Note: the PDK is modified. The flow below ran on ASAP7 with modified .lib files, in which the cells' delays, pin capacitances and power were randomly rescaled. The results are therefore not those of the original ASAP7. The other PDK files (.lef, .gds, wire RC) are unchanged.

===== src/rtl/const_arbiter.sv =====
// const_arbiter
//   Round-robin arbiter sharing one constant ROM among NREQ requesters.
//   A grant in cycle T registers a one-hot ROM address (valid in T+1); the
//   ROM answers in T+2, when the response is presented tagged with the
//   requester id. At most one lookup is issued per cycle.
// Ports:
//   clk, reset     clock and synchronous active-high reset
//   req, sel       per-requester request level and 3-bit constant selector
//   gnt            one-hot combinational grant
//   rom_addr       registered one-hot ROM address (0 = no/invalid lookup)
//   rom_out        ROM data, rom_effective = ROM valid flag
//   rsp_valid/id   response strobe and requester id
//   rsp_data/err   constant value (0 when idle) and invalid-selector flag
module const_arbiter #(
  parameter int NREQ  = 4,
  parameter int IDW   = 2,
  parameter int WIDTH = 198,
  parameter int AW    = 7
) (
  input  logic                 clk,
  input  logic                 reset,
  input  logic [NREQ-1:0]      req,
  input  logic [3*NREQ-1:0]    sel,
  output logic [NREQ-1:0]      gnt,
  output logic [AW-1:0]        rom_addr,
  input  logic [WIDTH-1:0]     rom_out,
  input  logic                 rom_effective,
  output logic                 rsp_valid,
  output logic [IDW-1:0]       rsp_id,
  output logic [WIDTH-1:0]     rsp_data,
  output logic                 rsp_err
);

  logic [IDW-1:0] r_ptr;
  logic [AW-1:0]  r_rom_addr;
  logic           r_s1_valid;
  logic [IDW-1:0] r_s1_id;
  logic           r_s2_valid;
  logic [IDW-1:0] r_s2_id;

  logic [NREQ-1:0] w_gnt;
  logic            w_any;
  logic [IDW-1:0]  w_gnt_id;
  logic [IDW-1:0]  w_idx;
  logic [2:0]      w_sel;
  logic [AW-1:0]   w_addr;
  logic [2:0]      w_sel_arr [NREQ];

  for (genvar g = 0; g < NREQ; g++) begin : g_sel
    assign w_sel_arr[g] = sel[3*g +: 3];
  end

  // Scan upward from the pointer, wrapping at NREQ-1; first hit wins.
  always_comb begin
    w_gnt    = '0;
    w_any    = 1'b0;
    w_gnt_id = '0;
    w_idx    = '0;
    for (int unsigned k = 0; k < NREQ; k++) begin
      w_idx = IDW'((32'(r_ptr) + k) % NREQ);
      if (!w_any && req[w_idx]) begin
        w_any        = 1'b1;
        w_gnt_id     = w_idx;
        w_gnt[w_idx] = 1'b1;
      end
    end
    if (reset) begin
      w_gnt = '0;
      w_any = 1'b0;
    end
  end

  assign w_sel = w_sel_arr[w_gnt_id];

  always_comb begin
    w_addr = '0;
    if (w_sel <= 3'd4) w_addr = AW'(1) << w_sel;
  end

  always_ff @(posedge clk) begin
    if (reset) begin
      r_ptr      <= '0;
      r_rom_addr <= '0;
      r_s1_valid <= 1'b0;
      r_s1_id    <= '0;
      r_s2_valid <= 1'b0;
      r_s2_id    <= '0;
    end else begin
      if (w_any)
        r_ptr <= (w_gnt_id == IDW'(NREQ-1)) ? '0 : w_gnt_id + IDW'(1);
      r_rom_addr <= w_any ? w_addr : '0;
      r_s1_valid <= w_any;
      r_s1_id    <= w_gnt_id;
      r_s2_valid <= r_s1_valid;
      r_s2_id    <= r_s1_id;
    end
  end

  assign gnt       = w_gnt;
  assign rom_addr  = r_rom_addr;
  assign rsp_valid = r_s2_valid;
  assign rsp_id    = r_s2_id;
  // ROM output is only meaningful when a lookup is landing this cycle.
  assign rsp_data  = r_s2_valid ? rom_out : '0;
  assign rsp_err   = r_s2_valid & ~rom_effective;

endmodule


===== config.mk =====
export PLATFORM = asap7
export DESIGN_NAME = const_arbiter
export DESIGN_NICKNAME = d
export VERILOG_FILES = /design/src/rtl/const_arbiter.sv
export SDC_FILE = /design/constraint.sdc
export NUM_CORES = 1
export LEC_CHECK = 0
export BC_NLDM_LIB_FILES = /design/modified/asap7sc7p5t_AO_RVT_FF_nldm_211120.lib /design/modified/asap7sc7p5t_INVBUF_RVT_FF_nldm_220122.lib /design/modified/asap7sc7p5t_OA_RVT_FF_nldm_211120.lib /design/modified/asap7sc7p5t_SIMPLE_RVT_FF_nldm_211120.lib /design/modified/asap7sc7p5t_SEQ_RVT_FF_nldm_220123.lib
export BUFFER_PORTS_ARGS = -buffer_cell BUFx2_ASAP7_75t_R
export CAP_MARGIN = 20
export CORE_AREA = 1 1 13.8 14
export CORNER = BC
export CTS_BUF_LIST = BUFx4_ASAP7_75t_R BUFx8_ASAP7_75t_R BUFx16f_ASAP7_75t_R
export DETAILED_ROUTE_END_ITERATION = 8
export DIE_AREA = 0 0 14.8 15
export HOLD_SLACK_MARGIN = 15.0
export SYNTH_ARGS = -nofsm -noshare
export SYNTH_HDL_FRONTEND = slang
export SYNTH_SLANG_ARGS = --single-unit
export TNS_END_PERCENT = 50

===== constraint.sdc =====
# times in ps, capacitances in fF
create_clock -name clk -period 240 [get_ports clk]
set_input_delay 24 -clock clk [delete_from_list [all_inputs] [get_ports clk]]
set_output_delay 24 -clock clk [all_outputs]
set_load 0.5 [all_outputs]

===== asap7_excerpts/config.mk =====
# Some lines of asap7/config.mk
# The design's config.mk overrides what is set with ?=.
export DONT_USE_CELLS          = *x1p*_ASAP7* *xp*_ASAP7*
export DONT_USE_CELLS          += SDF* ICG*
export PLACE_DENSITY ?= 0.60
export MIN_ROUTING_LAYER       ?= M2
export MIN_CLK_ROUTING_LAYER   ?= M4
export MAX_ROUTING_LAYER       ?= M7

===== asap7_excerpts/tech.lef =====
# Some lines of asap7/lef/asap7_tech_1x_201209.lef
LAYER M1
  TYPE ROUTING ;
  DIRECTION VERTICAL ;
  PITCH 0.036 ;
  WIDTH 0.018 ;
END M1
LAYER M2
  TYPE ROUTING ;
  DIRECTION HORIZONTAL ;
  WIDTH 0.018 ;
  PITCH 0.045 0.036 ;
END M2
LAYER M3
  TYPE ROUTING ;
  DIRECTION VERTICAL ;
  PITCH 0.036 ;
  WIDTH 0.018 ;
END M3
LAYER M4
  TYPE ROUTING ;
  DIRECTION HORIZONTAL ;
  PITCH 0.048 ;
  WIDTH 0.024 ;
END M4
LAYER M5
  TYPE ROUTING ;
  DIRECTION VERTICAL ;
  PITCH 0.048 ;
  WIDTH 0.024 ;
END M5
LAYER M6
  TYPE ROUTING ;
  DIRECTION HORIZONTAL ;
  PITCH 0.064 ;
  WIDTH 0.032 ;
END M6
LAYER M7
  TYPE ROUTING ;
  DIRECTION VERTICAL ;
  PITCH 0.064 ;
  WIDTH 0.032 ;
  TYPE ROUTING ;
  DIRECTION VERTICAL ;
END M7
# Some lines of asap7/lef/asap7sc7p5t_28_R_1x_220121a.lef
SITE asap7sc7p5t
  CLASS CORE ;
  SIZE 0.054 BY 0.270 ;
END asap7sc7p5t

===== asap7_excerpts/setRC.tcl =====
# Some lines of asap7/setRC.tcl
# Resistance in kohm and capacitance in fF, per um of wire. Final timing uses extracted values instead.
set_layer_rc -layer M2 -resistance 4.62311E-02 -capacitance 1.84542E-01
set_layer_rc -layer M3 -resistance 3.63251E-02 -capacitance 1.53955E-01
set_layer_rc -layer M4 -resistance 2.03083E-02 -capacitance 1.89434E-01
set_layer_rc -layer M5 -resistance 1.93005E-02 -capacitance 1.71593E-01
set_layer_rc -layer M6 -resistance 1.18619E-02 -capacitance 1.76146E-01
set_layer_rc -layer M7 -resistance 1.25311E-02 -capacitance 1.47030E-01
set_wire_rc -signal -resistance 3.23151E-02 -capacitance 1.73323E-01
set_wire_rc -clock -resistance 5.13971E-02 -capacitance 1.44549E-01

===== asap7_excerpts/modified/cells.lib =====
/* modified .lib: these are not the original PDK's values */
/* Excerpt of the modified library that the flow read. It holds, for a selection of cell families,
   the type with the most total area after synthesis of the first run. Some cells of the worst setup
   path after synthesis of the first run are included. Some of that path's arcs have their delay
   table, with only the index points near the path's slews and loads. Where several tables fit an
   arc's edges, the slowest sets its delay; tables that set no delay on this path are left out.
   Further tables are examples, with their first few index points only. Units and nominal
   conditions, the same in each file, are given once. Everything else is left out. */
/* /design/modified/asap7sc7p5t_AO_RVT_FF_nldm_211120.lib (modified) */
library (asap7sc7p5t_AO_RVT_FF_nldm_211120) {
  delay_model : table_lookup;
  capacitive_load_unit (1,ff);
  leakage_power_unit : "1pW";
  time_unit : "1ps";
  voltage_unit : "1V";
  nom_voltage : 0.77;
  lu_table_template (delay_template_7x7_x1) {
    variable_1 : input_net_transition;
    variable_2 : total_output_net_capacitance;
  }
  cell (AO211x2_ASAP7_75t_R) {
    area : 0.23328;
    leakage_power () {
      value : 243.235;
    }
    pin (Y) {
      direction : output;
      function : "(A1 * A2) + (B) + (C)";
      timing () {
        related_pin : "A2";
        timing_sense : positive_unate;
        timing_type : combinational;
        cell_rise (delay_template_7x7_x1) {
          index_1 ("10, 20");
          index_2 ("1.44, 2.88, 5.76");
          values ( \
            "23.7514, 26.8111, 31.9315", \
            "25.8811, 28.9253, 33.9935" \
          );
        }
      }
    }
    pin (A1) {
      direction : input;
      capacitance : 1.23881;
    }
    pin (A2) {
      direction : input;
      capacitance : 1.17389;
    }
    pin (B) {
      direction : input;
      capacitance : 1.12069;
    }
    pin (C) {
      direction : input;
      capacitance : 1.17064;
    }
  }
}
/* /design/modified/asap7sc7p5t_INVBUF_RVT_FF_nldm_220122.lib (modified) */
library (asap7sc7p5t_INVBUF_RVT_FF_nldm_211120) {
  lu_table_template (delay_template_7x7_x1) {
    variable_1 : input_net_transition;
    variable_2 : total_output_net_capacitance;
  }
  power_lut_template (power_template_7x7_x1) {
    variable_1 : input_transition_time;
    variable_2 : total_output_net_capacitance;
  }
  cell (BUFx2_ASAP7_75t_R) {
    area : 0.0729;
    leakage_power () {
      value : 157.431;
    }
    pin (Y) {
      direction : output;
      function : "A";
      internal_power () {
        related_pin : "A";
        rise_power (power_template_7x7_x1) {
          index_1 ("5, 10, 20");
          index_2 ("1.44, 2.88");
          values ( \
            "0.164474, 0.17198", \
            "0.159551, 0.166087", \
            "0.155371, 0.159937" \
          );
        }
      }
    }
    pin (A) {
      direction : input;
      capacitance : 0.507797;
    }
  }
  cell (BUFx6f_ASAP7_75t_R) {
    area : 0.1458;
    pin (Y) {
      direction : output;
      function : "A";
      timing () {
        related_pin : "A";
        timing_sense : positive_unate;
        timing_type : combinational;
        cell_fall (delay_template_7x7_x1) {
          index_1 ("10, 20, 40");
          index_2 ("2.88, 5.76, 11.52");
          values ( \
            "14.8353, 16.6324, 19.697", \
            "18.2491, 20.074, 23.0825", \
            "23.1487, 25.0749, 28.2229" \
          );
        }
      }
    }
    pin (A) {
      direction : input;
      capacitance : 1.17318;
    }
  }
  cell (INVx1_ASAP7_75t_R) {
    area : 0.04374;
    leakage_power () {
      value : 70.451;
    }
    pin (Y) {
      direction : output;
      function : "!A";
      timing () {
        related_pin : "A";
        timing_sense : negative_unate;
        timing_type : combinational;
        cell_rise (delay_template_7x7_x1) {
          index_1 ("5, 10, 20");
          index_2 ("0.72, 1.44, 2.88");
          values ( \
            "8.13393, 11.2268, 17.283", \
            "10.4487, 13.8604, 19.8894", \
            "13.7244, 18.2563, 25.3974" \
          );
        }
      }
    }
    pin (A) {
      direction : input;
      capacitance : 0.786273;
    }
  }
}
/* /design/modified/asap7sc7p5t_OA_RVT_FF_nldm_211120.lib (modified) */
library (asap7sc7p5t_OA_RVT_FF_nldm_211120) {
  lu_table_template (delay_template_7x7_x1) {
    variable_1 : input_net_transition;
    variable_2 : total_output_net_capacitance;
  }
  cell (OA211x2_ASAP7_75t_R) {
    area : 0.11664;
    leakage_power () {
      value : 126.35;
    }
    pin (Y) {
      direction : output;
      function : "(A1 * B * C) + (A2 * B * C)";
      timing () {
        related_pin : "A1";
        timing_sense : positive_unate;
        timing_type : combinational;
        cell_fall (delay_template_7x7_x1) {
          index_1 ("10, 20, 40");
          index_2 ("2.88, 5.76");
          values ( \
            "41.1021, 48.2328", \
            "44.4594, 51.5707", \
            "50.9704, 58.1406" \
          );
        }
      }
    }
    pin (A1) {
      direction : input;
      capacitance : 0.687281;
    }
    pin (A2) {
      direction : input;
      capacitance : 0.724432;
    }
    pin (B) {
      direction : input;
      capacitance : 0.555012;
    }
    pin (C) {
      direction : input;
      capacitance : 0.568021;
    }
  }
  cell (OA21x2_ASAP7_75t_R) {
    area : 0.10206;
    pin (Y) {
      direction : output;
      function : "(A1 * B) + (A2 * B)";
      timing () {
        related_pin : "B";
        timing_sense : positive_unate;
        timing_type : combinational;
        when : "(A1 * !A2)";
        cell_rise (delay_template_7x7_x1) {
          index_1 ("5, 10, 20");
          index_2 ("1.44, 2.88, 5.76");
          values ( \
            "25.4663, 29.4713, 36.3458", \
            "26.9078, 30.9102, 37.7852", \
            "29.7226, 33.7194, 40.5999" \
          );
        }
      }
    }
    pin (A1) {
      direction : input;
      capacitance : 0.785313;
    }
    pin (A2) {
      direction : input;
      capacitance : 0.823582;
    }
    pin (B) {
      direction : input;
      capacitance : 0.808128;
    }
  }
  cell (OAI21x1_ASAP7_75t_R) {
    area : 0.11664;
    pin (Y) {
      direction : output;
      function : "(!A1 * !A2) + (!B)";
      timing () {
        related_pin : "A1";
        timing_sense : negative_unate;
        timing_type : combinational;
        cell_rise (delay_template_7x7_x1) {
          index_1 ("20, 40, 80");
          index_2 ("5.76, 11.52");
          values ( \
            "39.7742, 62.6182", \
            "49.9747, 72.9199", \
            "65.2932, 92.5912" \
          );
        }
      }
    }
    pin (A1) {
      direction : input;
      capacitance : 1.5738;
    }
    pin (A2) {
      direction : input;
      capacitance : 1.37023;
    }
    pin (B) {
      direction : input;
      capacitance : 1.75119;
    }
  }
}
/* /design/modified/asap7sc7p5t_SIMPLE_RVT_FF_nldm_211120.lib (modified) */
library (asap7sc7p5t_SIMPLE_RVT_FF_nldm_250407) {
  lu_table_template (delay_template_7x7) {
    variable_1 : input_net_transition;
    variable_2 : total_output_net_capacitance;
  }
  power_lut_template (power_template_7x7) {
    variable_1 : input_transition_time;
    variable_2 : total_output_net_capacitance;
  }
  cell (AND2x2_ASAP7_75t_R) {
    area : 0.08748;
    cell_leakage_power : 113.323;
    leakage_power () {
      value : 113.323;
    }
    pin (Y) {
      direction : output;
      function : "(A * B)";
      internal_power () {
        related_pin : "B";
        rise_power (power_template_7x7) {
          index_1 ("5, 10, 20");
          index_2 ("1.44, 2.88");
          values ( \
            "0.542826, 0.560953", \
            "0.534617, 0.550462", \
            "0.524288, 0.534088" \
          );
        }
      }
    }
    pin (A) {
      direction : input;
      capacitance : 0.559872;
    }
    pin (B) {
      direction : input;
      capacitance : 0.571241;
    }
  }
  cell (AND3x2_ASAP7_75t_R) {
    area : 0.10206;
    pin (Y) {
      direction : output;
      function : "(A * B * C)";
      timing () {
        related_pin : "C";
        timing_sense : positive_unate;
        timing_type : combinational;
        cell_rise (delay_template_7x7) {
          index_1 ("10, 20, 40");
          index_2 ("1.44, 2.88, 5.76");
          values ( \
            "20.6942, 23.5045, 28.1718", \
            "21.9207, 24.7325, 29.3917", \
            "23.8525, 26.7186, 31.4597" \
          );
        }
      }
    }
    pin (A) {
      direction : input;
      capacitance : 0.647585;
    }
    pin (B) {
      direction : input;
      capacitance : 0.606212;
    }
    pin (C) {
      direction : input;
      capacitance : 0.639063;
    }
  }
  cell (NAND2x1_ASAP7_75t_R) {
    area : 0.08748;
    cell_leakage_power : 169.413;
    leakage_power () {
      value : 169.413;
    }
    pin (Y) {
      direction : output;
      function : "(!A) + (!B)";
      timing () {
        related_pin : "A";
        timing_sense : negative_unate;
        timing_type : combinational;
        cell_rise (delay_template_7x7) {
          index_1 ("5, 10, 20");
          index_2 ("0.72, 1.44, 2.88");
          values ( \
            "6.5917, 8.29362, 11.6019", \
            "7.98488, 9.69697, 13.0278", \
            "10.4502, 12.4873, 15.9494" \
          );
        }
      }
    }
    pin (A) {
      direction : input;
      capacitance : 1.28399;
    }
    pin (B) {
      direction : input;
      capacitance : 1.28585;
    }
  }
  cell (NOR2x1_ASAP7_75t_R) {
    area : 0.08748;
    cell_leakage_power : 56.8824;
    leakage_power () {
      value : 56.8824;
    }
    pin (Y) {
      direction : output;
      function : "(!A * !B)";
      timing () {
        related_pin : "A";
        timing_sense : negative_unate;
        timing_type : combinational;
        cell_rise (delay_template_7x7) {
          index_1 ("5, 10");
          index_2 ("0.72, 1.44, 2.88");
          values ( \
            "6.17799, 7.89804, 11.2622", \
            "7.28769, 9.06264, 12.4437" \
          );
        }
      }
    }
    pin (A) {
      direction : input;
      capacitance : 1.02407;
    }
    pin (B) {
      direction : input;
      capacitance : 1.03794;
    }
  }
  cell (OR3x4_ASAP7_75t_R) {
    area : 0.13122;
    cell_leakage_power : 301.078;
    leakage_power () {
      value : 301.078;
    }
    pin (Y) {
      direction : output;
      function : "(A) + (B) + (C)";
      timing () {
        related_pin : "A";
        timing_sense : positive_unate;
        timing_type : combinational;
        cell_rise (delay_template_7x7) {
          index_1 ("5, 10");
          index_2 ("2.88, 5.76");
          values ( \
            "18.5323, 21.593", \
            "20.4906, 23.5486" \
          );
        }
      }
    }
    pin (A) {
      direction : input;
      capacitance : 0.759159;
    }
    pin (B) {
      direction : input;
      capacitance : 0.71144;
    }
    pin (C) {
      direction : input;
      capacitance : 0.745038;
    }
  }
  cell (TIELOx1_ASAP7_75t_R) {
    area : 0.04374;
    cell_leakage_power : 2.65974;
    leakage_power () {
      value : 2.65974;
    }
    pin (L) {
      direction : output;
      function : "0";
    }
  }
  cell (XNOR2x2_ASAP7_75t_R) {
    area : 0.16038;
    cell_leakage_power : 358.127;
    leakage_power () {
      value : 358.127;
    }
    pin (Y) {
      direction : output;
      function : "(A * B) + (!A * !B)";
      timing () {
        related_pin : "A";
        timing_sense : non_unate;
        timing_type : combinational;
        cell_rise (delay_template_7x7) {
          index_1 ("5, 10, 20");
          index_2 ("1.44, 2.88, 5.76");
          values ( \
            "29.4441, 32.6638, 38.4444", \
            "31.0848, 34.3122, 40.0869", \
            "33.9563, 37.1796, 42.9692" \
          );
        }
      }
    }
    pin (A) {
      direction : input;
      capacitance : 0.974016;
    }
    pin (B) {
      direction : input;
      capacitance : 0.912906;
    }
  }
}
/* /design/modified/asap7sc7p5t_SEQ_RVT_FF_nldm_220123.lib (modified) */
library (asap7sc7p5t_SEQ_RVT_FF_nldm_220123) {
  lu_table_template (delay_template_7x7) {
    variable_1 : input_net_transition;
    variable_2 : total_output_net_capacitance;
  }
  power_lut_template (passive_power_template_7x1) {
    variable_1 : input_transition_time;
  }
  cell (DFFHQNx1_ASAP7_75t_R) {
    area : 0.2916;
    leakage_power () {
      value : 235.089;
    }
    pin (QN) {
      direction : output;
      function : "IQN";
      timing () {
        related_pin : "CLK";
        timing_sense : non_unate;
        timing_type : rising_edge;
        cell_fall (delay_template_7x7) {
          index_1 ("5, 10");
          index_2 ("0.72, 1.44, 2.88");
          values ( \
            "41.8873, 46.5257, 54.0352", \
            "43.8698, 48.5122, 56.0235" \
          );
        }
      }
    }
    pin (CLK) {
      direction : input;
      capacitance : 0.469809;
      internal_power () {
        when : "(!D * !QN)";
        fall_power (passive_power_template_7x1) {
          index_1 ("5, 10");
          values ( \
            "0.722639, 0.716806" \
          );
        }
      }
    }
    pin (D) {
      direction : input;
      capacitance : 0.559215;
    }
    ff (IQN,IQNN) {
      clocked_on : "CLK";
      next_state : "!D";
    }
  }
}

Results with the modified .lib:
Cells and area after synthesis of the first run, for the excerpt's cell types
cells by type
  cell                           count  total area (um^2)
  AND2x2                         202    17.671
  DFFHQNx1                       15     4.374
  BUFx2                          22     1.604
  OA211x2                        8      0.933
  INVx1                          17     0.744
  NOR2x1                         7      0.612
  AO211x2                        2      0.467
  BUFx6f                         3      0.437
  NAND2x1                        4      0.350
  OA21x2                         3      0.306
  OAI21x1                        2      0.233
  XNOR2x2                        1      0.160
  OR3x4                          1      0.131
  AND3x2                         1      0.102
  TIELOx1                        1      0.044
  types not in the excerpt (17)  29     3.747
  total                          318    31.916

Worst setup path after synthesis of the first run, arc by arc
OpenSTA, ideal clock, no wires.

start of the path
  path type = register to register
  clock arrival at the launching flip-flop = 0.0 ps

arc by arc
  cell      timing arc  transitions   slew at the input (ps)  fanout  load (fF)  cell delay (ps)
  DFFHQNx1  CLK to QN   rise to fall  0.0                     1       1.17       42.8
  BUFx6f    A to Y      fall to fall  20.4                    7       6.51       20.6
  OA211x2   A1 to Y     fall to fall  10.3                    6       4.99       46.4
  OAI21x1   A1 to Y     fall to rise  31.3                    7       6.31       47.7
  BUFx6f    A to Y      rise to rise  70.7                    10      10.91      29.8
  AO211x2   A2 to Y     rise to rise  17.6                    2       2.56       27.7
  OA21x2    B to Y      rise to rise  14.8                    1       0.64       26.0
  AND3x2    C to Y      rise to rise  10.6                    1       0.56       19.1

at the end point
  arrival time = 260.1 ps
  required time = 220.3 ps
  slack = -39.8 ps

Results with the modified .lib:
==> results of run 1 <==
synthesized netlist by cell type (2+ instances only):
cell type / n / area [µm²]
AOI211x1: 2 / 0.3499
BUFx6f: 3 / 0.4374
NAND2x1: 4 / 0.3499
NOR2x1: 7 / 0.6124
AOI21x1: 4 / 0.4666
INVx1: 17 / 0.7436
BUFx2: 22 / 1.604
OA211x2: 8 / 0.9331
AND2x2: 202 / 17.67
DFFHQNx1: 15 / 4.374
OA21x2: 3 / 0.3062
OAI21x1: 2 / 0.2333
AO211x2: 2 / 0.4666
AND3x1: 5 / 0.4374
AO21x1: 5 / 0.4374
repair_timing:
action / in CTS / in global routing
setup buffers: 6 / 8
endpoints found under the hold margin: 8 / 0
hold buffers: 4 / 0
pin swaps: 8 / 17
cloned: 1 / 1
setup endpoints to repair: 111 / 78
gates resized for setup: 7 / 31
flip-flops by register name, summed over array words and instances, names as in the netlist:
| signal | cells |
|---|---|
| r_s1_id | 2 |
| r_ptr | 2 |
| rom_addr | 7 |
| rsp_id | 2 |
| rsp_valid | 1 |
| r_s1_valid | 1 |
cells by family (layout without fill, tap and decap cells):
group,count (synthesis),in the layout
AO/OA/AOI/OAI,33,33
XOR/XNOR,1,1
buffers and inverters,45,499
flip-flops,15,15
other,1,2
AND/OR/NAND/NOR,223,223
power by group:
part / internal [W] / switching, W
clock network: 0.0000231 / 0.0000308
registers: 0.000109 / 0.00000459
logic: 0.000213 / 0.000153
final timing paths:
check | startpoint | endpoint
hold / removal | sel[0] | rom_addr[0]
setup / recovery | r_ptr[0] | gnt[2]
setup reg to reg | r_ptr[1] | rom_addr[2]
hold reg to reg | r_s1_id[0] | rsp_id[0]
metrics by stage:
step | utilization (%) | power [W] | std cells | cell area [µm²] | TNS (ps)
6_report | 43.51 | 0.0005335 | 867 | 70.36 | -217.3
5_1_grt | 43.51 | 0.0005558 | 867 | 70.36 | -284.6
4_1_cts | 42.11 | 0.0005104 | 859 | 68.10 | -173.1
3_5_place_dp | 41.44 | 0.0004493 | 846 | 67.01 | -133.7
3_3_place_gp | 41.44 | 0.0004492 | 846 | 67.01 | -131.0
2_1_floorplan | - | 0.0002967 | 319 | 31.99 | -152.2
worst max-delay path, delay by kind of cell, from the launching register on:
| kind | cells | cell delay, ps |
|---|---|---|
| flops | 1 | 55 |
| simple gates | 2 | 51 |
| buf+inv | 2 | 23 |
| compound gates | 2 | 80 |
layout make-up:
class | instances | area [µm²]
Fill cell | 905 | 91.36
Tie cell | 2 | 0.08748
Timing Repair Buffer | 476 | 36.87
Clock buffer | 3 | 0.3062
Timing Repair inverter | 1 | 0.05832
Tap cell | 94 | 2.741
Inverter | 18 | 0.8894
Multi-Input combinational cell | 257 | 24.96
Sequential cell | 15 | 4.389
Clock inverter | 1 | 0.05832
per-layer routing:
metal  global-route usage, %  vias up  share of wire [%]
M7                         0        -                  0
M1                         -     1879                  -
M3                     14.63      584                 31
M5                     7.280        2                 11
M6                         0        0                  0
M2                     20.36     2112                 30
M4                     13.46      223                 28
==> impl_metrics.py, run 1 <==
metrics = {
    "run_status": {
        "status": "finished with violations",
        "violations": "negative setup slack",
    },
    "cells_and_area": {
        "drive_above_1_share_pct": 91.72,
        "diodes": 0,
        "syn2layout_area_growth_pct": 120.5,
        "fin_nets": 991,
        "final_common_cell": "BUFx2",
        "final_cell_mix": "BUFx2, AND2x2, BUFx3",
    },
    "worst_setup_path": {
        "worst_setup_path_end_kind": "primary output",
        "critPathSlowestCell": "DFFHQNx1",
        "reg2reg_slack_ps": -29,
        "start_kind": "register",
        "max_stage_delay_ps": 55,
        "critPathArrivalTime_ps": 252,
        "cp.required_ps": 216,
        "worst-r2r-cell-count": 11,
        "cp_max_fo": 2,
        "crit_chain": "NAND2x1 > OA211x2 > OA22x2 > OR3x4 > INVx2 > BUFx3",
        "crit_type": "register to primary output",
    },
    "synth": {
        "synth_adder_area_share_pct": 0,
        "synth_compound_area_share_pct": 13.75,
        "synth_xor_area_share_pct": 0.5025,
        "syn-cell-area_um2": 31.92,
        "synth_seq_area_share_pct": 13.70,
        "ys_types": 32,
        "avgSynthCellArea_um2": 0.1004,
        "yosys.area_share.simple_pct": 61.72,
        "yosys_most_used_dff": "DFFHQNx1",
        "async_flop_share_pct": 0,
        "synth_comb_area_leader": "simple AND/OR/NAND/NOR gates",
        "netlist_instances": 318,
        "ys_ff_latch": 15,
        "yosys_warnings": 1,
    },
    "timing": {
        "rsz0062_at_grt": "true",
        "max_freq_mhz": 3619,
        "whs_ps": 17.46,
        "finalHoldViolations": 0,
        "finalClockSkew_ps": 2.212,
        "worst_slack_ps": -36.33,
        "finalSetupViolCount": 10,
        "tightest_slew_ps": 60.19,
        "post-route-min-period_ps": 276.3,
        "final-max-slew-violation-count": 0,
        "relSlewSlack_pct": 81.19,
        "period_share_pct": 115.1,
    },
    "clock_network": {
        "clk_latency_ps": 42,
        "h-tree-depth": 1,
        "cts_tree": "done",
        "clockBufferDepth": 2,
        "cts_made_buffers": 3,
        "cts_root_buf": "BUFx4",
        "clk_pin_slew_ps": 16,
        "cts.sinks": 15,
    },
    "job": {
        "cap_violations": 0,
    },
    "floorplanning": {
        "core_um2": 161.7,
        "io_pins": 430,
        "die-width_um": 14.80,
        "start_util_pct": 19.74,
        "die_y_um": 15,
        "fp.dieArea_um2": 222.0,
        "std_cell_rows": 47,
    },
    "worst_hold_path": {
        "hold_path.class": "input port to register",
        "worstHoldPathCells": 4,
    },
    "global_route": {
        "grtUsageTotal_pct": 10.90,
        "grt_max_degree": 78,
        "grt_pass1_vias": 4607,
        "grt_pass1_wl_mm": 2.879,
        "globalRoute.totalOverflow": 0,
    },
    "drt": {
        "ant_nets": 0,
        "drt_pass1_iterations": 2,
        "wl_m4_um": 598,
        "m2_length_um": 649,
        "drc": 0,
        "first_iter_violations": 40,
        "wl_mm": 2.153,
        "vias": 4800,
        "dr_wl_m3_um": 663,
        "via_per_inst": 5.536,
        "avgRoutedWirePerCell_um": 2.483,
    },
    "power": {
        "power_density_mw_per_mm2": 7582,
        "ir_worst_vdd_v": 0.001984,
        "leakagePower_nw": 81.22,
    },
    "placement": {
        "place_ws_ps": -22.02,
        "gp_congestion": 0.6736,
        "port_buffers": 429,
        "hpwlAfterDp_mm": 1.924,
    },
}
Power figures use the tool's default switching activity.
==> run 2, diff against run 1 <==
--- a/config.mk
+++ b/config.mk
@@ -13,7 +13,8 @@
 export CTS_BUF_LIST = BUFx4_ASAP7_75t_R BUFx8_ASAP7_75t_R BUFx16f_ASAP7_75t_R
 export DETAILED_ROUTE_END_ITERATION = 8
 export DIE_AREA = 0 0 14.8 15
-export HOLD_SLACK_MARGIN = 15.0
+export HOLD_SLACK_MARGIN = 2.0
+export RECOVER_POWER = 50
 export SYNTH_ARGS = -nofsm -noshare
 export SYNTH_HDL_FRONTEND = slang
 export SYNTH_SLANG_ARGS = --single-unit
Results with the modified .lib:
==> impl_metrics.py, run 2 (same netlist as run 1, synthesis figures left out) <==
metrics = {
    "floorplanning": {
        "fp.dieArea_um2": 222.0,
        "die-width_um": 14.80,
        "core_um2": 161.7,
        "std_cell_rows": 47,
        "start_util_pct": 19.74,
        "io_pins": 430,
        "die_y_um": 15,
    },
    "power": {
        "power_density_mw_per_mm2": 7596,
        "leakagePower_nw": 80.96,
        "ir_worst_vdd_v": 0.001980,
    },
    "timing": {
        "max_freq_mhz": 3621,
        "rsz0062_at_grt": "true",
        "period_share_pct": 115.1,
        "finalHoldViolations": 0,
        "tightest_slew_ps": 60.19,
        "finalSetupViolCount": 10,
        "post-route-min-period_ps": 276.2,
        "relSlewSlack_pct": 81.19,
        "worst_slack_ps": -36.20,
        "whs_ps": 8.319,
        "finalClockSkew_ps": 2.131,
        "final-max-slew-violation-count": 0,
    },
    "clock_network": {
        "cts_root_buf": "BUFx4",
        "clk_latency_ps": 42,
        "clk_pin_slew_ps": 16,
        "cts_tree": "done",
        "clockBufferDepth": 2,
        "cts.sinks": 15,
        "cts_made_buffers": 3,
        "h-tree-depth": 1,
    },
    "placement": {
        "hpwlAfterDp_mm": 1.924,
        "place_ws_ps": -22.02,
        "port_buffers": 429,
        "gp_congestion": 0.6736,
    },
    "drt": {
        "dr_wl_m3_um": 660,
        "drc": 0,
        "drt_pass1_iterations": 2,
        "wl_m4_um": 595,
        "wl_mm": 2.146,
        "via_per_inst": 5.559,
        "vias": 4803,
        "ant_nets": 0,
        "m2_length_um": 648,
        "avgRoutedWirePerCell_um": 2.484,
        "first_iter_violations": 48,
    },
    "global_route": {
        "globalRoute.totalOverflow": 0,
        "grt_pass1_wl_mm": 2.872,
        "grtUsageTotal_pct": 10.87,
        "grt_max_degree": 78,
        "grt_pass1_vias": 4589,
    },
    "worst_setup_path": {
        "crit_chain": "NAND2x1 > OA211x2 > OA22x2 > OR3x4 > INVx2 > BUFx3",
        "critPathSlowestCell": "DFFHQNx1",
        "path_delay_family": "compound AO/OA/AOI/OAI gates",
        "worst_setup_path_end_kind": "primary output",
        "cp_max_fo": 2,
        "critPathArrivalTime_ps": 252,
        "crit_cells": 6,
        "cp.required_ps": 216,
        "crit_buf_inv": 2,
        "max_stage_delay_ps": 55,
        "start_kind": "register",
        "crit_type": "register to primary output",
        "worst-r2r-cell-count": 11,
    },
    "worst_hold_path": {
        "hold_path.class": "input port to register",
        "worstHoldPathCells": 3,
    },
    "cells_and_area": {
        "drive_above_1_share_pct": 91.56,
        "largest_register_ffs": 7,
        "fin_nets": 988,
        "final_cell_mix": "BUFx2, AND2x2, BUFx3",
        "diodes": 0,
        "syn2layout_area_growth_pct": 119.7,
        "final_common_cell": "BUFx2",
    },
    "run_status": {
        "violations": "negative setup slack",
        "status": "finished with violations",
    },
    "job": {
        "cap_violations": 0,
    },
}
==> run 2: cell types whose count changed in the layout (fill, tap and decap cells not counted) <==
cell	delta
AND4x1	+1
AND4x2	-1
BUFx2	-3
==> run 2: stage by stage <==
stage	cell area [µm²]	setup TNS [ps]	power [W]	cells	utilization (%)
after CTS	67.88	-173.4	0.0005095	856	41.98
after global routing	70.13	-284.9	0.0005549	864	43.36
after detailed placement	67.01	-133.7	0.0004493	846	41.44
after global placement	67.01	-131.0	0.0004492	846	41.44
after floorplan	31.99	-152.2	0.0002967	319	-
final	70.13	-216.3	0.0005327	864	43.36
==> run 2: repair_timing <==
item	in CTS	in global routing
setup buffers	6	8
hold buffers	1	0
gates cloned	1	1
pin swaps	8	17
endpoints found under the setup margin	111	78
endpoints found under the hold margin	5	0
resized for setup	7	31
==> run 2: path summary, 6_finish.rpt <==
path,from,end,slack (ps)
worst min register to register,r_s1_id[0],rsp_id[0],40
worst max-delay path,r_ptr[0],gnt[2],-36
worst max register to register,r_ptr[1],rom_addr[2],-29
worst min-delay path,reset,rsp_id[1],8
==> run 2: per-layer routing <==
metal  vias to the layer above  track usage, %
M1                        1873               -
M2                        2112           20.24
M3                         591           14.63
M4                         225           13.42
M5                           2           7.280
M6                           0               0
M7                           -               0
==> run 2: layout make-up <==
class	instances	area [µm²]
clock buffers	3	0.3062
clock inverters	1	0.05832
fillers	907	91.59
inverters	18	0.8894
multi-input cells	257	24.95
flip-flops and latches	15	4.389
well taps	94	2.741
tie cells	2	0.08748
repair buffers	473	36.65
repair inverters	1	0.05832
==> run 2: power by group <==
group	internal [W]	total, W	leakage (nW)	switching (W)
clock	0.0000231	0.0000541	0.484	0.0000310
combinational	0.000212	0.000365	76.7	0.000152
sequential	0.000109	0.000114	3.81	0.00000460
total	0.000345	0.000533	81.0	0.000188
==> run 2: tightest hold or removal path, cell delays in order <==
cell and delay [ps]:
BUFx2 11, BUFx2 22, NOR2x1 8
==> run 3, diff against run 2 <==
--- a/config.mk
+++ b/config.mk
@@ -5,16 +5,18 @@
 export SDC_FILE = /design/constraint.sdc
 export NUM_CORES = 1
 export LEC_CHECK = 0
+export ABC_AREA = 1
 export BC_NLDM_LIB_FILES = /design/modified/asap7sc7p5t_AO_RVT_FF_nldm_211120.lib /design/modified/asap7sc7p5t_INVBUF_RVT_FF_nldm_220122.lib /design/modified/asap7sc7p5t_OA_RVT_FF_nldm_211120.lib /design/modified/asap7sc7p5t_SIMPLE_RVT_FF_nldm_211120.lib /design/modified/asap7sc7p5t_SEQ_RVT_FF_nldm_220123.lib
 export BUFFER_PORTS_ARGS = -buffer_cell BUFx2_ASAP7_75t_R
 export CAP_MARGIN = 20
-export CORE_AREA = 1 1 13.8 14
+export CORE_AREA = 1 1 14 14.2
 export CORNER = BC
 export CTS_BUF_LIST = BUFx4_ASAP7_75t_R BUFx8_ASAP7_75t_R BUFx16f_ASAP7_75t_R
 export DETAILED_ROUTE_END_ITERATION = 8
-export DIE_AREA = 0 0 14.8 15
-export HOLD_SLACK_MARGIN = 2.0
+export DIE_AREA = 0 0 15 15.2
+export HOLD_SLACK_MARGIN = 10.0
 export RECOVER_POWER = 50
+export SLEW_MARGIN = 30
 export SYNTH_ARGS = -nofsm -noshare
 export SYNTH_HDL_FRONTEND = slang
 export SYNTH_SLANG_ARGS = --single-unit
Results with the modified .lib:
==> impl_metrics.py, run 3 <==
metrics = {
    "timing": {
        "rsz0062_at_grt": "true",
        "finalSetupViolCount": 13,
        "fin_setup_tns_ps": -487.1,
        "finalHoldViolations": 0,
        "period_share_pct": 128.6,
        "relSlewSlack_pct": 80.63,
        "max_freq_mhz": 3240,
        "worst_slack_ps": -68.62,
        "final-max-slew-violation-count": 0,
        "tightest_slew_ps": 61.97,
        "finalClockSkew_ps": 1.567,
        "post-route-min-period_ps": 308.6,
    },
    "synth": {
        "netlist_instances": 391,
        "async_flop_share_pct": 0,
        "yosys_warnings": 1,
        "post-synth-top-count-cell": "AND2x2",
        "synth_area_leader_cell": "AND2x2",
        "ys_types": 25,
        "avgSynthCellArea_um2": 0.09956,
        "synth_seq_area_share_pct": 11.24,
        "ys_ff_latch": 15,
        "yosys_most_used_dff": "DFFHQNx1",
        "synth_common_cells": "AND2x2, NOR2x1, NAND2x1",
        "syn-cell-area_um2": 38.93,
        "synth.top_cell.area_share_pct": 45.17,
        "synth_area_leaders": "AND2x2, DFFHQNx1, NOR2x1, NAND2x1, NOR2x2",
    },
    "clock_network": {
        "h-tree-depth": 1,
        "cts_tree": "done",
        "cts_root_buf": "BUFx4",
        "clk_latency_ps": 42,
        "clk_pin_slew_ps": 17,
        "cts.sinks": 15,
        "clockBufferDepth": 2,
        "cts_made_buffers": 3,
    },
    "floorplanning": {
        "io_pins": 430,
        "fp.dieArea_um2": 228.0,
        "die_y_um": 15.20,
        "std_cell_rows": 48,
        "core_um2": 168.0,
        "die-width_um": 15,
        "start_util_pct": 23.18,
    },
    "global_route": {
        "grt_pass1_vias": 5177,
        "globalRoute.totalOverflow": 0,
        "grt_pass1_wl_mm": 3.219,
        "grtUsageTotal_pct": 11.71,
        "grt_max_degree": 37,
    },
    "worst_setup_path": {
        "start_kind": "register",
        "crit_top_cell": "NOR2x2",
        "worst_setup_path_end_kind": "primary output",
        "max_stage_delay_ps": 49,
        "critPathSlowestCell": "DFFHQNx1",
        "crit_buf_inv": 5,
        "crit_type": "register to primary output",
        "cp_max_fo": 6,
        "cp.required_ps": 216,
        "path_delay_family": "buffers and inverters",
        "crit_chain": "BUFx6f > BUFx6f > AND2x4 > NOR2x2 > NOR2x2 > NOR2x2 > NOR2x2 > BUFx3 > NAND2x1 > INVx1 > AO21x1 > OA21x2 > BUFx3",
        "critPathArrivalTime_ps": 285,
    },
    "power": {
        "ir_worst_vdd_v": 0.006712,
        "leakagePower_nw": 98.64,
        "power_density_mw_per_mm2": 21730,
        "totalPowerFinal_w": 0.001743,
    },
    "drt": {
        "ant_nets": 0,
        "wl_mm": 2.340,
        "avgRoutedWirePerCell_um": 2.438,
        "drt_pass1_iterations": 4,
        "drc": 0,
        "vias": 5335,
        "via_per_inst": 5.557,
        "first_iter_violations": 68,
    },
    "job": {
        "cap_violations": 0,
    },
    "cells_and_area": {
        "drive_above_1_share_pct": 87.04,
        "fin_nets": 1082,
        "syn2layout_area_growth_pct": 106.0,
        "fin_cells": 960,
        "final_common_cell": "BUFx2",
        "largest_register_ffs": 7,
        "diodes": 0,
        "fin_area_um2": 80.19,
        "final_cell_mix": "BUFx2, AND2x2, BUFx3",
    },
    "run_status": {
        "status": "finished with violations",
        "violations": "negative setup slack",
    },
    "placement": {
        "placedCellCount": 928,
        "place_ws_ps": -26.99,
        "placed_area_um2": 74.74,
        "port_buffers": 429,
        "gp_congestion": 0.6551,
        "hpwlAfterDp_mm": 2.047,
    },
    "worst_hold_path": {
        "hold_path.class": "input port to register",
    },
}
==> run 3: final timing paths <==
check / from / to / cells after the start / slack [ps]
worst max-delay path: r_ptr[0] / gnt[0] / 13 / -69
worst min-delay path: sel[9] / rom_addr[2] / 5 / 12
worst max register to register: r_ptr[0] / rom_addr[0] / 17 / -44
worst min register to register: r_s1_id[0] / rsp_id[0] / 1 / 40
==> run 3: cells by family (layout without fill, tap and decap cells) <==
logic type,Yosys count,count (layout),synth area share [%]
other,1,2,0.1124
AOI/OAI and AO/OA,9,9,2.547
buffers and inverters,52,524,9.588
and+or+nand+nor,314,314,76.52
DFF,15,15,11.24
==> run 3: worst min-delay path: stages <==
cell and delay (ps):
BUFx2 13, NAND2x2 6, AND3x1 10, NOR2x1 8
NOR3x1 9
==> run 3: area by class of cell <==
type,count,area [µm²]
timing repair buffer,493,38.53
clock buffer,4,0.6269
timing repair inverter,2,0.1166
sequential,15,4.374
tie,2,0.08748
fill,960,87.77
multi-input combinational,323,32.28
tap,96,2.799
inverter,25,1.371
==> run 3: repair_timing <==
item,CTS,global route
hold buffers,3,0
setup endpoints to repair,105,143
cloned,2,0
pin swaps,25,16
setup buffers,19,7
endpoints found under the hold margin,5,0
resized for setup,32,11
==> run 3: metal layers <==
| metal | track usage (%) | routed length, µm | up-vias | part of all wire (%) |
|---|---|---|---|---|
| M7 | 0 | 0 | - | 0 |
| M1 | - | - | 2091 | - |
| M6 | 0 | 0 | 0 | 0 |
| M4 | 10.29 | 511 | 242 | 22 |
| M5 | 6.178 | 240 | 0 | 10 |
| M2 | 23.75 | 770 | 2381 | 33 |
| M3 | 18.39 | 818 | 621 | 35 |
==> run 3: metrics by stage <==
stage	utilization, %	hold WS [ps]
6_report	47.74	12.10
5_1_grt	47.74	12.72
4_1_cts	47.23	14.16
3_5_place_dp	44.50	39.81
3_3_place_gp	44.50	39.51
2_1_floorplan	-	39.36
==> run 3: where the power goes <==
group	internal [W]	switching, W	total (W)
Clock	0.0000490	0.0000360	0.0000851
Sequential	0.000139	0.0000105	0.000150
Combinational	0.000697	0.000810	0.00151
